[src/rtl/alu_seq.sv]
// alu_seq: registered ALU with valid/ready input, C/Z/N/V flag register and iterative multiply
// Single-cycle ops complete on the accept edge; MUL completes WIDTH edges later
module alu_seq #(
    parameter int WIDTH         = 8,
    parameter bit CIN_FROM_FLAG = 1'b0
) (
    input  logic             clk,
    input  logic             reset,
    input  logic             in_valid,
    output logic             in_ready,
    input  logic [4:0]       sel,
    input  logic [WIDTH-1:0] a,
    input  logic [WIDTH-1:0] b,
    input  logic             carry_in,
    output logic             out_valid,
    output logic [WIDTH-1:0] y,
    output logic             flag_c,
    output logic             flag_z,
    output logic             flag_n,
    output logic             flag_v,
    output logic             err
);
    localparam int CW = $clog2(WIDTH);
    localparam logic [4:0] OP_MUL = 5'b10010;
    localparam logic [4:0] OP_CMP = 5'b10011;

    typedef enum logic {IDLE, MUL_RUN} state_t;

    state_t               r_state, w_next;
    logic [CW-1:0]        r_cnt;
    logic [2*WIDTH-1:0]   r_acc, r_mcand, w_acc_next;
    logic [WIDTH-1:0]     r_mplier, w_r;
    logic [WIDTH:0]       w_sum, w_dif;
    logic                 w_cin, w_c, w_v, w_def, w_add_v, w_sub_v;

    assign in_ready = (r_state == IDLE);
    assign w_cin    = CIN_FROM_FLAG ? flag_c : carry_in;
    // ADC/SBC are the only ops that fold the carry into the adder
    assign w_sum    = {1'b0, a} + {1'b0, b} + {{WIDTH{1'b0}}, (sel == 5'b00001) & w_cin};
    assign w_dif    = {1'b0, a} - {1'b0, b} - {{WIDTH{1'b0}}, (sel == 5'b01010) & w_cin};
    assign w_add_v  = (a[WIDTH-1] == b[WIDTH-1]) && (w_sum[WIDTH-1] != a[WIDTH-1]);
    assign w_sub_v  = (a[WIDTH-1] != b[WIDTH-1]) && (w_dif[WIDTH-1] != a[WIDTH-1]);
    assign w_acc_next = r_acc + (r_mplier[0] ? r_mcand : '0);

    always_comb begin
        w_r   = '0;
        w_c   = 1'b0;
        w_v   = 1'b0;
        w_def = 1'b1;
        case (sel)
            5'b00000: w_r = a;
            5'b00001, 5'b00010: begin
                w_r = w_sum[WIDTH-1:0];
                w_c = w_sum[WIDTH];
                w_v = w_add_v;
            end
            5'b00011: w_r = b;
            5'b00100: w_r = a & b;
            5'b00101: w_r = a | b;
            5'b00110: w_r = a ^ b;
            5'b00111: w_r = ~a;
            5'b01000: begin
                w_r = {a[WIDTH-2:0], 1'b0};
                w_c = a[WIDTH-1];
            end
            5'b01001, 5'b01010, OP_CMP: begin
                w_r = w_dif[WIDTH-1:0];
                w_c = w_dif[WIDTH];
                w_v = w_sub_v;
            end
            5'b01011: begin
                w_r = {a[WIDTH-2:0], flag_c};
                w_c = a[WIDTH-1];
            end
            5'b10000: begin
                w_r = {1'b0, a[WIDTH-1:1]};
                w_c = a[0];
            end
            5'b10001: begin
                w_r = {a[WIDTH-1], a[WIDTH-1:1]};
                w_c = a[0];
            end
            OP_MUL, 5'b11000: w_r = '0;
            default: w_def = 1'b0;
        endcase
    end

    always_comb begin
        w_next = r_state;
        if (r_state == IDLE && in_valid && sel == OP_MUL) w_next = MUL_RUN;
        if (r_state == MUL_RUN && r_cnt == '0) w_next = IDLE;
    end

    always_ff @(posedge clk or posedge reset) begin
        if (reset) r_state <= IDLE;
        else r_state <= w_next;
    end

    always_ff @(posedge clk or posedge reset) begin
        if (reset) begin
            y         <= '0;
            flag_c    <= 1'b0;
            flag_z    <= 1'b0;
            flag_n    <= 1'b0;
            flag_v    <= 1'b0;
            out_valid <= 1'b0;
            err       <= 1'b0;
            r_cnt     <= '0;
            r_acc     <= '0;
            r_mcand   <= '0;
            r_mplier  <= '0;
        end else begin
            out_valid <= 1'b0;
            err       <= 1'b0;
            if (r_state == MUL_RUN) begin
                r_acc    <= w_acc_next;
                r_mcand  <= r_mcand << 1;
                r_mplier <= r_mplier >> 1;
                r_cnt    <= r_cnt - 1'b1;
                if (r_cnt == '0) begin
                    y         <= w_acc_next[WIDTH-1:0];
                    flag_c    <= |w_acc_next[2*WIDTH-1:WIDTH];
                    flag_z    <= ~|w_acc_next[WIDTH-1:0];
                    flag_n    <= w_acc_next[WIDTH-1];
                    flag_v    <= 1'b0;
                    out_valid <= 1'b1;
                end
            end else if (in_valid) begin
                if (sel == OP_MUL) begin
                    r_acc    <= '0;
                    r_mcand  <= {{WIDTH{1'b0}}, a};
                    r_mplier <= b;
                    r_cnt    <= CW'(WIDTH - 1);
                end else begin
                    out_valid <= 1'b1;
                    err       <= ~w_def;
                    if (!w_def) y <= '0;
                    else begin
                        if (sel != OP_CMP) y <= w_r;
                        flag_c <= w_c;
                        flag_z <= ~|w_r;
                        flag_n <= w_r[WIDTH-1];
                        flag_v <= w_v;
                    end
                end
            end
        end
    end
endmodule
[config.mk]
export PLATFORM = asap7
export DESIGN_NAME = alu_seq
export DESIGN_NICKNAME = d
export VERILOG_FILES = /design/src/rtl/alu_seq.sv
export SDC_FILE = /design/constraint.sdc
export NUM_CORES = 1
export LEC_CHECK = 0
export BUFFER_PORTS_ARGS = -buffer_cell BUFx2_ASAP7_75t_R
export CAP_MARGIN = 40
export CORE_AREA = 1.2 1.2 19.4 19.6
export CORNER = BC
export DETAILED_ROUTE_END_ITERATION = 12
export DIE_AREA = 0 0 20.6 20.8
export HOLD_SLACK_MARGIN = 10.0
export MAX_ROUTING_LAYER = M5
export PLACE_DENSITY_LB_ADDON = 0.12
export SLEW_MARGIN = 20
export SYNTH_ARGS = -nofsm -noshare
export SYNTH_HDL_FRONTEND = slang
export SYNTH_SLANG_ARGS = --single-unit
[constraint.sdc]
# times in ps, capacitances in fF
create_clock -name clk -period 740 [get_ports clk]
set_clock_uncertainty 15 [all_clocks]
set_input_delay 222 -clock clk [delete_from_list [all_inputs] [get_ports clk]]
set_output_delay 222 -clock clk [all_outputs]
set_load 1 [all_outputs]
==> results of run 1 <==
==> synthesized netlist by cell type (2+ instances only) <==
cell type / n / area (um^2)
OR2x2_ASAP7_75t_R: 15 / 1.31
AND4x1_ASAP7_75t_R: 6 / 0.612
XNOR2x2_ASAP7_75t_R: 33 / 5.29
NOR2x1_ASAP7_75t_R: 38 / 3.32
OA21x2_ASAP7_75t_R: 22 / 2.25
OR5x1_ASAP7_75t_R: 2 / 0.233
AO222x2_ASAP7_75t_R: 5 / 0.875
AND3x1_ASAP7_75t_R: 18 / 1.57
OA211x2_ASAP7_75t_R: 24 / 2.80
INVx1_ASAP7_75t_R: 64 / 2.80
AO221x1_ASAP7_75t_R: 12 / 1.75
AO21x2_ASAP7_75t_R: 2 / 0.204
AO22x1_ASAP7_75t_R: 6 / 0.787
AOI21x1_ASAP7_75t_R: 21 / 2.45
DFFASRHQNx1_ASAP7_75t_R: 58 / 22.0
OAI21x1_ASAP7_75t_R: 24 / 2.80
XOR2x2_ASAP7_75t_R: 13 / 2.08
AND2x2_ASAP7_75t_R: 24 / 2.10
OR3x1_ASAP7_75t_R: 34 / 2.97
BUFx2_ASAP7_75t_R: 46 / 3.35
BUFx6f_ASAP7_75t_R: 3 / 0.437
AOI211x1_ASAP7_75t_R: 3 / 0.525
AO32x1_ASAP7_75t_R: 8 / 0.933
FAx1_ASAP7_75t_R: 7 / 1.43
MAJx2_ASAP7_75t_R: 22 / 2.89
AOI22x1_ASAP7_75t_R: 3 / 0.437
XNOR2x1_ASAP7_75t_R: 3 / 0.525
OAI22x1_ASAP7_75t_R: 8 / 1.17
OA31x2_ASAP7_75t_R: 3 / 0.656
BUFx3_ASAP7_75t_R: 7 / 0.612
AND5x1_ASAP7_75t_R: 2 / 0.233
AO21x1_ASAP7_75t_R: 66 / 5.77
OR4x1_ASAP7_75t_R: 5 / 0.510
NAND2x1_ASAP7_75t_R: 20 / 1.75
==> path summary, 6_finish.rpt <==
| check | from | endpoint | slack, ps |
|---|---|---|---|
| max | sel[0] | flag_z$_DFFE_PP0P_ | 142 |
| min | r_mplier[1]$_DFFE_PP0P_ | r_mplier[0]$_DFFE_PP0P_ | 22 |
| max reg2reg | r_mplier[0]$_DFFE_PP0P_ | flag_c$_DFFE_PP0P_ | 360 |
| min reg2reg | r_mplier[1]$_DFFE_PP0P_ | r_mplier[0]$_DFFE_PP0P_ | 22 |
| max in group asynchronous | reset | r_mplier[2]$_DFFE_PP0P_ | 456 |
| min in group asynchronous | reset | r_mcand[13]$_DFFE_PP0P_ | 176 |
==> critical path, cell delays in order <==
cell                 delay, ps
BUFx2_ASAP7_75t_R           21
INVx1_ASAP7_75t_R           17
AND2x2_ASAP7_75t_R          21
AND5x1_ASAP7_75t_R          35
FAx1_ASAP7_75t_R            25
FAx1_ASAP7_75t_R            33
MAJx2_ASAP7_75t_R           24
AND2x2_ASAP7_75t_R          17
OA211x2_ASAP7_75t_R         18
AO21x1_ASAP7_75t_R          15
INVx1_ASAP7_75t_R           10
FAx1_ASAP7_75t_R            18
XNOR2x2_ASAP7_75t_R         30
XOR2x2_ASAP7_75t_R          20
AO221x1_ASAP7_75t_R         21
AO221x1_ASAP7_75t_R         26
OR4x1_ASAP7_75t_R           27
AOI22x1_ASAP7_75t_R         11
==> state kept, by name, summed over array words and instances, names as in the netlist <==
register and flops:
err 1, flag_c 1, flag_n 1, flag_v 1
flag_z 1, out_valid 1, r_acc 16, r_cnt 3
r_mcand 16, r_mplier 8, r_state 1, y 8
==> power groups by stage <==
stage / clock network (mW) / logic [mW] / registers [mW]
floorplan: 0 / 0.700 / 0.237
CTS: 0.102 / 0.714 / 0.287
global placement: 0 / 0.705 / 0.290
finish: 0.0995 / 0.709 / 0.286
detailed placement: 0 / 0.712 / 0.290
global route: 0.106 / 0.741 / 0.292
==> through the flow <==
stage	power, mW	area, um^2	setup WS [ps]	utilization, %
2_1_floorplan	0.936	83.7	135	-
3_3_place_gp	0.995	86.0	99.8	26.2
3_5_place_dp	1.00	86.6	94.2	26.4
4_1_cts	1.10	88.4	145	26.9
5_1_grt	1.14	88.4	131	26.9
6_report	1.10	88.4	142	26.9
==> placed cells by master, fill, tap and decap left out, types with 15 or more instances in the layout <==
cell,count
BUFx2_ASAP7_75t_R,39
OR2x2_ASAP7_75t_R,15
AND2x2_ASAP7_75t_R,24
NOR2x1_ASAP7_75t_R,38
AOI21x1_ASAP7_75t_R,21
AO21x1_ASAP7_75t_R,66
TIEHIx1_ASAP7_75t_R,58
OR3x1_ASAP7_75t_R,34
OA211x2_ASAP7_75t_R,24
MAJx2_ASAP7_75t_R,22
OAI21x1_ASAP7_75t_R,24
OA21x2_ASAP7_75t_R,22
XNOR2x2_ASAP7_75t_R,33
INVx1_ASAP7_75t_R,63
AND3x1_ASAP7_75t_R,18
NAND2x1_ASAP7_75t_R,20
DFFASRHQNx1_ASAP7_75t_R,58
==> metal layers <==
metal	routed length, um	up-vias	track usage [%]	part of all wire [%]
M2	933	3605	14.1	45
M3	1020	209	11.8	49
M4	90	36	1.29	4.3
M7	0	-	-	0
M6	0	0	-	0
M5	43	0	1.07	2.1
M1	-	2259	-	-
==> kinds of logic (layout without fill, tap and decap cells) <==
group | Yosys count | in the layout | synth area share [%]
other | 1 | 58 | 0.0539
xor gates and xnor gates | 49 | 49 | 9.73
AOI/OAI and AO/OA | 211 | 211 | 29.8
adders and majority gates | 29 | 29 | 5.31
and+or+nand+nor | 168 | 168 | 18.7
DFF | 58 | 58 | 27.1
buffers and inverters | 123 | 125 | 9.41
==> final cells by class <==
class | instances | area [um^2] | share of cell area, %
repair buffers | 44 | 3.75 | 4.24
flip-flops and latches | 58 | 22.0 | 24.9
multi-input cells | 457 | 51.6 | 58.3
well taps | 134 | 3.91 | 4.42
clock inverters | 5 | 0.423 | 0.479
inverters | 65 | 2.87 | 3.25
clock buffers | 11 | 1.33 | 1.50
tie cells | 58 | 2.54 | 2.87
==> out/results.md, run 1 <==
• **result of the run** completed
• **mean area per synthesized cell** 0.127 um^2
• **Worst-Skew Late Latency** 49 ps
• **data required time at the worst endpoint** 759 ps
• **RePlAce Congestion** 0.621
• **number of vias after detailed routing** 6109
• **netlist area before placement** 81.2 um^2
• **deepest clock path buffer count** 2
• **CORE AREA** 328 um^2
• **clk slew on worst S/H paths** 16 ps
• **Max Clock Freq** 1.67 GHz
• **number of sinks driven by the clock tree** 58
• **count of cells along the worst register-to-register path** 12
• **switching power as a share of total power** 43.8%
• **diode insertion count for antenna repair** 0
• **worst-case vdd ir drop** 2.42 mV
• **I/O Pins** 40
• **share of cells above drive strength 1** 33.2%
• **layout overhead on the synthesized area** 8.78%
• **sw power** 0.480 mW
• **Comb pwr share** 64.8%
• **Syn. warnings** 1
• **hold path depth** 1
• **slew at the pin closest to its max-slew limit** 127 ps
• **CTS resizes** 0
• **cells after synthesis** 639
• **Die Span Y** 20.8 um
• **minimum clock period** 598 ps
• **Max-Slew Margin vs Limit** 60.3%
• **post-DR vias/cell** 7.34
• **wire length after detailed routing** 2.09 mm
• **cell at the root of the clock tree** BUFx4_ASAP7_75t_R
• **Initial DRT Pass Iterations** 3
• **# DRC** 0
• **largest driver fanout on the critical path** 11
• **register area share after synthesis** 27.1%
• **Int Power** 0.616 mW
• **post-route setup TNS** 0 ps
• **clock network power share** 9.1%
• **type of the tightest min-delay check** reg -> reg
• **total setup violations reported at the end of the flow** 0
• **Post-CTS Repair Setup Buffers** 0
• **total number of H-tree levels** 3
• **First DRT Iteration DRCs** 149
• **DPL Wire Length** 1.56 mm
• **unrepaired setup endpoints after global routing** false
• **# port buffers** 39
• **Antenna Violating Nets Remaining** 0
• **cts-stage hold buffer count** 0
• **average wire per standard cell** 2.51 um
• **number of slew-limit violations in the final report** 0
• **count of state elements after synthesis** 58
• **first-pass GRT wire length** 3.16 mm
• **reported max-cap violation count** 0
• **critical path type** in -> reg
• **gr ovfl total** 0
• **Worst setup EP type** register
• **pin count of the biggest net entering global routing** 33
• **share of synthesized flip-flops with an asynchronous set or reset** 100%
• **Initial Util** 24.7%
• **die area** 428 um^2
• **Worst Path Arrival** 617 ps
• **number of buffers created by CTS** 9
• **Pleak** 50.3 nW
• **Hold Slack** 22.2 ps
• **count of non-filler cells in the finished layout** 832
• **Final period util** 80.8%
• **Fill cells** 1514
• **chip width** 20.6 um
• **Final Net Count** 725
• **power per unit of standard cell area** 12400 mW/mm^2
• **part of the total power dissipated in sequential elements** 26.1%
• **number of distinct library cells after synthesis** 46
• **Post-Place Cells** 816
• **vias in the first global route** 5670
• **clock tree from TritonCTS** done
• **Synth Flop Type** DFFASRHQNx1_ASAP7_75t_R
• **cell row count** 67
• **Critical Path Source Type** primary input
• **Final Hold Violating Endpoints** 0
• **global routing usage summed across all routing layers** 7.59%
(Power assumes the default switching activity.)
==> run 2, diff against run 1 <==
- clock period: 740 -> 560 ps (I/O delays scaled with it)
==> out/results.md, run 2 (synthesis results as in run 1) <==
• **largest delay contributor family on the critical path** adder cells
• **number of vias after detailed routing** 6185
• **power per unit of standard cell area** 16100 mW/mm^2
• **hold path depth** 1
• **worst slack at placement** 0.735 ps
• **chip width** 20.6 um
• **Initial DRT Pass Iterations** 4
• **largest driver fanout on the critical path** 2
• **total number of H-tree levels** 3
• **worst-case vdd ir drop** 3.22 mV
• **DPL Wire Length** 1.57 mm
• **cell with the largest stage delay on the worst path** AND5x1_ASAP7_75t_R
• **post-route setup TNS** 0 ps
• **Antenna Violating Nets Remaining** 0
• **startpoint of the tightest hold check path** r_mplier[2]$_DFFE_PP0P_
• **destination of the worst hold path** r_mplier[1]$_DFFE_PP0P_
• **type of the tightest min-delay check** reg -> reg
• **data required time at the worst endpoint** 578 ps
• **Post-CTS Repair Setup Buffers** 0
• **area used by multi-input combinational logic** 51.6 um^2
• **unrepaired setup endpoints after global routing** false
• **Worst-Skew Late Latency** 49 ps
• **CTS resizes** 0
• **cts-stage hold buffer count** 0
• **biggest cell delay along the critical path** 34 ps
• **CORE AREA** 328 um^2
• **buffers and inverters on the worst path** 3
• **cells traversed along the worst timing path** BUFx2 -> INVx1 -> AND2x2 -> AND5x1 -> FAx1 -> FAx1 -> MAJx2 -> AND2x2 -> OA211x2 -> AO21x1 -> INVx1 -> FAx1 -> XNOR2x2 -> XOR2x2 -> AO221x1 -> AO221x1 -> OR4x1 -> AOI22x1
• **deepest clock path buffer count** 2
• **reported max-cap violation count** 0
• **top metal layer carrying routed signals** M5
• **average wire per standard cell** 2.50 um
• **global routing usage summed across all routing layers** 7.64%
• **Final Net Count** 740
• **worst reg2reg setup slack** 168 ps
• **cell at the root of the clock tree** BUFx4_ASAP7_75t_R
• **commonest cells after routing, fill and taps aside** AO21x1_ASAP7_75t_R, INVx1_ASAP7_75t_R, DFFASRHQNx1_ASAP7_75t_R, TIEHIx1_ASAP7_75t_R, BUFx2_ASAP7_75t_R
• **registers with the most flip-flops** r_acc: 16 flops, r_mcand: 16 flops
• **number of buffers created by CTS** 9
• **Pleak** 51.2 nW
• **Detail Route M3 WL** 1.03 mm
• **RePlAce Congestion** 0.624
• **DRT M2 WL** 941 um
• **origin of the critical flop-to-flop path** r_mplier[0]$_DFFE_PP0P_
• **most common library cell in the layout ignoring fill and taps** AO21x1_ASAP7_75t_R
• **die area** 428 um^2
• **Max Clock Freq** 1.96 GHz
• **# DRC** 0
• **Fill cells** 1530
• **total setup violations reported at the end of the flow** 0
• **destination of the worst register-to-register timing path** flag_c$_DFFE_PP0P_
• **result of the run** completed
• **count of cells along the worst register-to-register path** 12
• **Final period util** 91.3%
• **gr ovfl total** 0
• **I/O Pins** 40
• **layout overhead on the synthesized area** 10.2%
• **pin count of the biggest net entering global routing** 42
• **clock tree from TritonCTS** done
• **share of cells above drive strength 1** 34.6%
• **vias in the first global route** 5639
• **clk slew on worst S/H paths** 15 ps
• **slew at the pin closest to its max-slew limit** 161 ps
• **Die Span Y** 20.8 um
• **Critical Path Source Type** primary input
• **critical path type** in -> reg
• **Register Area** 22.0 um^2
• **WL M4** 101 um
• **# port buffers** 39
• **number of sinks driven by the clock tree** 58
• **number of slew-limit violations in the final report** 0
• **Most common cell on crit path** FAx1_ASAP7_75t_R
• **Worst Path Arrival** 529 ps
• **diode insertion count for antenna repair** 0
• **slack of the critical path** 48.7 ps
• **Final Hold Violating Endpoints** 0
• **cell row count** 67
• **Initial Util** 24.7%
• **First DRT Iteration DRCs** 181
• **minimum clock period** 511 ps
• **wire length after detailed routing** 2.12 mm
• **Max-Slew Margin vs Limit** 49.8%
• **post-DR vias/cell** 7.31
• **first-pass GRT wire length** 3.18 mm
• **Worst setup EP type** register
run 2: changes by cell type in the layout (fill, tap and decap cells not counted):
cell	before	now
BUFx3_ASAP7_75t_R	3	18
INVx4_ASAP7_75t_R	2	0
BUFx12_ASAP7_75t_R	1	0
INVx3_ASAP7_75t_R	2	3
BUFx8_ASAP7_75t_R	1	2
run 2: report_power, final:
group	leakage, nW	internal (mW)	switching, mW	total (mW)
clock	1.22	0.0583	0.0633	0.122
combinational	43.3	0.498	0.438	0.936
sequential	6.73	0.258	0.127	0.385
total	51.2	0.814	0.629	1.44
run 2: routing by layer:
layer	vias to the layer above	GRT usage, %
M2	3592	14.1
M5	0	1.06
M6	0	-
M1	2289	-
M4	38	1.30
M7	-	-
M3	266	11.9
run 2: metrics by stage:
step | hold slack (ps) | cells | utilization (%) | area (um^2) | power (mW)
5_1_grt | 23.6 | 846 | 27.3 | 89.5 | 1.50
6_report | 22.5 | 846 | 27.3 | 89.5 | 1.44
4_1_cts | 22.9 | 846 | 27.3 | 89.5 | 1.45
2_1_floorplan | 21.6 | 696 | - | 83.7 | 1.24
3_5_place_dp | 22.9 | 831 | 26.8 | 87.9 | 1.33
3_3_place_gp | 23.0 | 829 | 26.6 | 87.3 | 1.32
run 2: layout make-up:
type	instances	area share, %
Multi-Input combinational cell	457	57.6
Sequential cell	58	24.6
Timing Repair Buffer	59	5.65
Tap cell	134	4.37
Inverter	65	3.21
Tie cell	58	2.83
Clock buffer	11	1.42
Clock inverter	4	0.358
run 2: worst max path at each step:
| stage | startpoint | to | slack (ps) | cells after the start |
|---|---|---|---|---|
| after floorplan | sel[1] | flag_z$_DFFE_PP0P_ | 9 | 17 |
| after global placement | sel[0] | flag_z$_DFFE_PP0P_ | 5 | 18 |
| after detailed placement | sel[0] | flag_z$_DFFE_PP0P_ | 0.7 | 18 |
| after CTS | sel[0] | flag_z$_DFFE_PP0P_ | 50 | 18 |
| after global routing | sel[0] | flag_z$_DFFE_PP0P_ | 41 | 18 |
| final | sel[0] | flag_z$_DFFE_PP0P_ | 49 | 18 |
==> run 3, diff against run 2 <==
- ABC_AREA: default -> 1
- CORE_AREA: 1.2 1.2 19.4 19.6 -> 1.2 1.2 19.6 19.8
- DIE_AREA: 0 0 20.6 20.8 -> 0 0 20.8 21
- PLACE_DENSITY_LB_ADDON: 0.12 -> 0.08
==> out/results.md, run 3 <==
• **I/O Pins** 40
• **most common library cell in the layout ignoring fill and taps** INVx1_ASAP7_75t_R
• **number of distinct library cells after synthesis** 44
• **largest delay contributor family on the critical path** simple AND/OR/NAND/NOR gates
• **type of the tightest min-delay check** reg -> reg
• **minimum clock period** 497 ps
• **Initial DRT Pass Iterations** 3
• **Synth area leader** DFFASRHQNx1_ASAP7_75t_R
• **cell row count** 68
• **standard cell area after detailed placement** 91.4 um^2
• **chip width** 20.8 um
• **gr ovfl total** 0
• **number of buffers created by CTS** 9
• **Most common cell on crit path** INVx1_ASAP7_75t_R
• **Worst setup EP type** register
• **clk slew on worst S/H paths** 15 ps
• **clock tree from TritonCTS** done
• **post-DR vias/cell** 6.78
• **total number of H-tree levels** 3
• **critical path type** in -> reg
• **slack of the critical path** 63.0 ps
• **cells traversed along the worst timing path** BUFx2 -> INVx1 -> NAND2x1 -> INVx1 -> AND3x1 -> FAx1 -> FAx1 -> INVx1 -> OA21x2 -> NOR2x1 -> OAI21x1 -> NAND2x1 -> INVx1 -> FAx1 -> XNOR2x2 -> AND2x2 -> OR4x1 -> AOI21x1 -> NOR2x1 -> NOR2x1 -> AOI21x1
• **CTS resizes** 0
• **Worst-Skew Late Latency** 48 ps
• **most numerous cell in the Yosys netlist** INVx1_ASAP7_75t_R
• **# port buffers** 39
• **Synth Flop Type** DFFASRHQNx1_ASAP7_75t_R
• **registers with the most flip-flops** r_acc: 16 flops, r_mcand: 16 flops
• **Detail Route M3 WL** 1.19 mm
• **RePlAce Congestion** 0.627
• **first-pass GRT wire length** 3.41 mm
• **Die Span Y** 21 um
• **# DRC** 0
• **Pleak** 51.0 nW
• **biggest cell delay along the critical path** 32 ps
• **reported max-cap violation count** 0
• **worst slack at placement** 16.9 ps
• **CORE AREA** 336 um^2
• **register area share after synthesis** 26.3%
• **Critical Path Source Type** primary input
• **worst-case vdd ir drop** 2.05 mV
• **layout overhead on the synthesized area** 11.3%
• **average wire per standard cell** 2.47 um
• **result of the run** completed
• **count of state elements after synthesis** 58
• **vias in the first global route** 5965
• **mean area per synthesized cell** 0.120 um^2
• **power per unit of standard cell area** 8500 mW/mm^2
• **number of vias after detailed routing** 6233
• **number of slew-limit violations in the final report** 0
• **DRT M2 WL** 953 um
• **share of cells above drive strength 1** 20.5%
• **netlist area before placement** 83.5 um^2
• **Antenna Violating Nets Remaining** 0
• **Worst Path Arrival** 522 ps
• **global routing usage summed across all routing layers** 8.27%
• **number of sinks driven by the clock tree** 58
• **Max Clock Freq** 2.01 GHz
• **Post-CTS Repair Setup Buffers** 0
• **deepest clock path buffer count** 2
• **wire length after detailed routing** 2.28 mm
• **cell at the root of the clock tree** BUFx4_ASAP7_75t_R
• **First DRT Iteration DRCs** 96
• **largest driver fanout on the critical path** 6
• **commonest cells after routing, fill and taps aside** INVx1_ASAP7_75t_R, NOR2x1_ASAP7_75t_R, DFFASRHQNx1_ASAP7_75t_R, TIEHIx1_ASAP7_75t_R, NAND2x1_ASAP7_75t_R
• **die area** 437 um^2
• **top cells by area in the synthesized netlist** DFFASRHQNx1_ASAP7_75t_R, NOR2x1_ASAP7_75t_R, INVx1_ASAP7_75t_R, NAND2x1_ASAP7_75t_R, AOI21x1_ASAP7_75t_R
• **cts-stage hold buffer count** 0
• **share of synthesized flip-flops with an asynchronous set or reset** 100%
• **Initial Util** 24.8%
• **data required time at the worst endpoint** 585 ps
• **cells after synthesis** 693
• **Syn. warnings** 1
• **pin count of the biggest net entering global routing** 32
• **Final Hold Violating Endpoints** 0
• **Max-Slew Margin vs Limit** 66.5%
• **power consumption** 0.789 mW
• **cell with the largest stage delay on the worst path** XNOR2x2_ASAP7_75t_R
• **share of the synthesized area in the top cell type** 26.3%
• **synth cell count leaders** INVx1_ASAP7_75t_R, NOR2x1_ASAP7_75t_R, DFFASRHQNx1_ASAP7_75t_R
• **WL M4** 74 um
• **buffers and inverters on the worst path** 5
• **total setup violations reported at the end of the flow** 0
• **Final period util** 88.7%
• **DPL Wire Length** 1.81 mm
• **post-route setup TNS** 0 ps
• **unrepaired setup endpoints after global routing** false
• **diode insertion count for antenna repair** 0
• **Finished Cell Area** 92.9 um^2
• **Final Net Count** 814
• **slew at the pin closest to its max-slew limit** 107 ps
==> run 3: cell types whose count changed after synthesis, moves of 27 or more <==
cell                 previous run  this run
BUFx2_ASAP7_75t_R              46        17
XNOR2x2_ASAP7_75t_R            33         6
INVx1_ASAP7_75t_R              64       125
OR3x1_ASAP7_75t_R              34         1
NAND2x1_ASAP7_75t_R            20        56
NOR2x1_ASAP7_75t_R             38        96
==> run 3: worst paths after layout <==
kind / startpoint / end / slack (ps) / cells after the start
max: sel[0] / y[7]$_DFFE_PP0P_ / 63 / 21
min: y[5]$_DFFE_PP0P_ / y[5]$_DFFE_PP0P_ / 25 / 1
max reg2reg: r_mplier[0]$_DFFE_PP0P_ / flag_c$_DFFE_PP0P_ / 233 / 14
min reg2reg: y[5]$_DFFE_PP0P_ / y[5]$_DFFE_PP0P_ / 25 / 1
max in group asynchronous: reset / y[0]$_DFFE_PP0P_ / 338 / 3
min in group asynchronous: reset / r_mplier[4]$_DFFE_PP0P_ / 125 / 2
==> run 3: cells by family after synthesis <==
logic type / count (synthesis) / share of synthesized area (%)
AO/OA/AOI/OAI: 186 / 26.3
AND/OR/NAND/NOR: 251 / 28.8
XOR/XNOR: 35 / 6.76
adder cells (fa/ha/maj): 8 / 1.87
other: 1 / 0.0524
buffers and inverters: 154 / 9.82
flip-flops: 58 / 26.3
==> run 3: layout make-up <==
class | count | area [um^2]
clock inverter | 2 | 0.146
clock buffer | 11 | 1.39
timing repair buffer | 47 | 3.95
inverter | 128 | 5.69
tap | 136 | 3.97
tie | 58 | 2.54
sequential | 58 | 22.0
fill | 1648 | 243
multi-input combinational | 480 | 53.2
==> run 3: stage by stage <==
stage          std cells  hold slack, ps  utilization, %
2_1_floorplan        750            21.9               -
3_3_place_gp         904            23.3            27.0
3_5_place_dp         907            23.5            27.2
4_1_cts              920            24.3            27.6
5_1_grt              920            24.7            27.6
6_report             920            24.6            27.6
==> run 3: power breakdown <==
part	total (mW)	leakage (nW)	switching, mW	internal (mW)
logic	0.425	43.4	0.238	0.186
registers	0.240	6.39	0.0469	0.193
clock network	0.125	1.24	0.0607	0.0640
==> run 3: per-layer routing <==
layer  track usage [%]  vias up  part of all wire (%)
M1                   -     2369                     -
M2                14.1     3636                    42
M3                14.0      193                    52
M4               0.983       35                   3.3
M5                1.50        0                   2.5
M6                   -        0                     0
M7                   -        -                     0
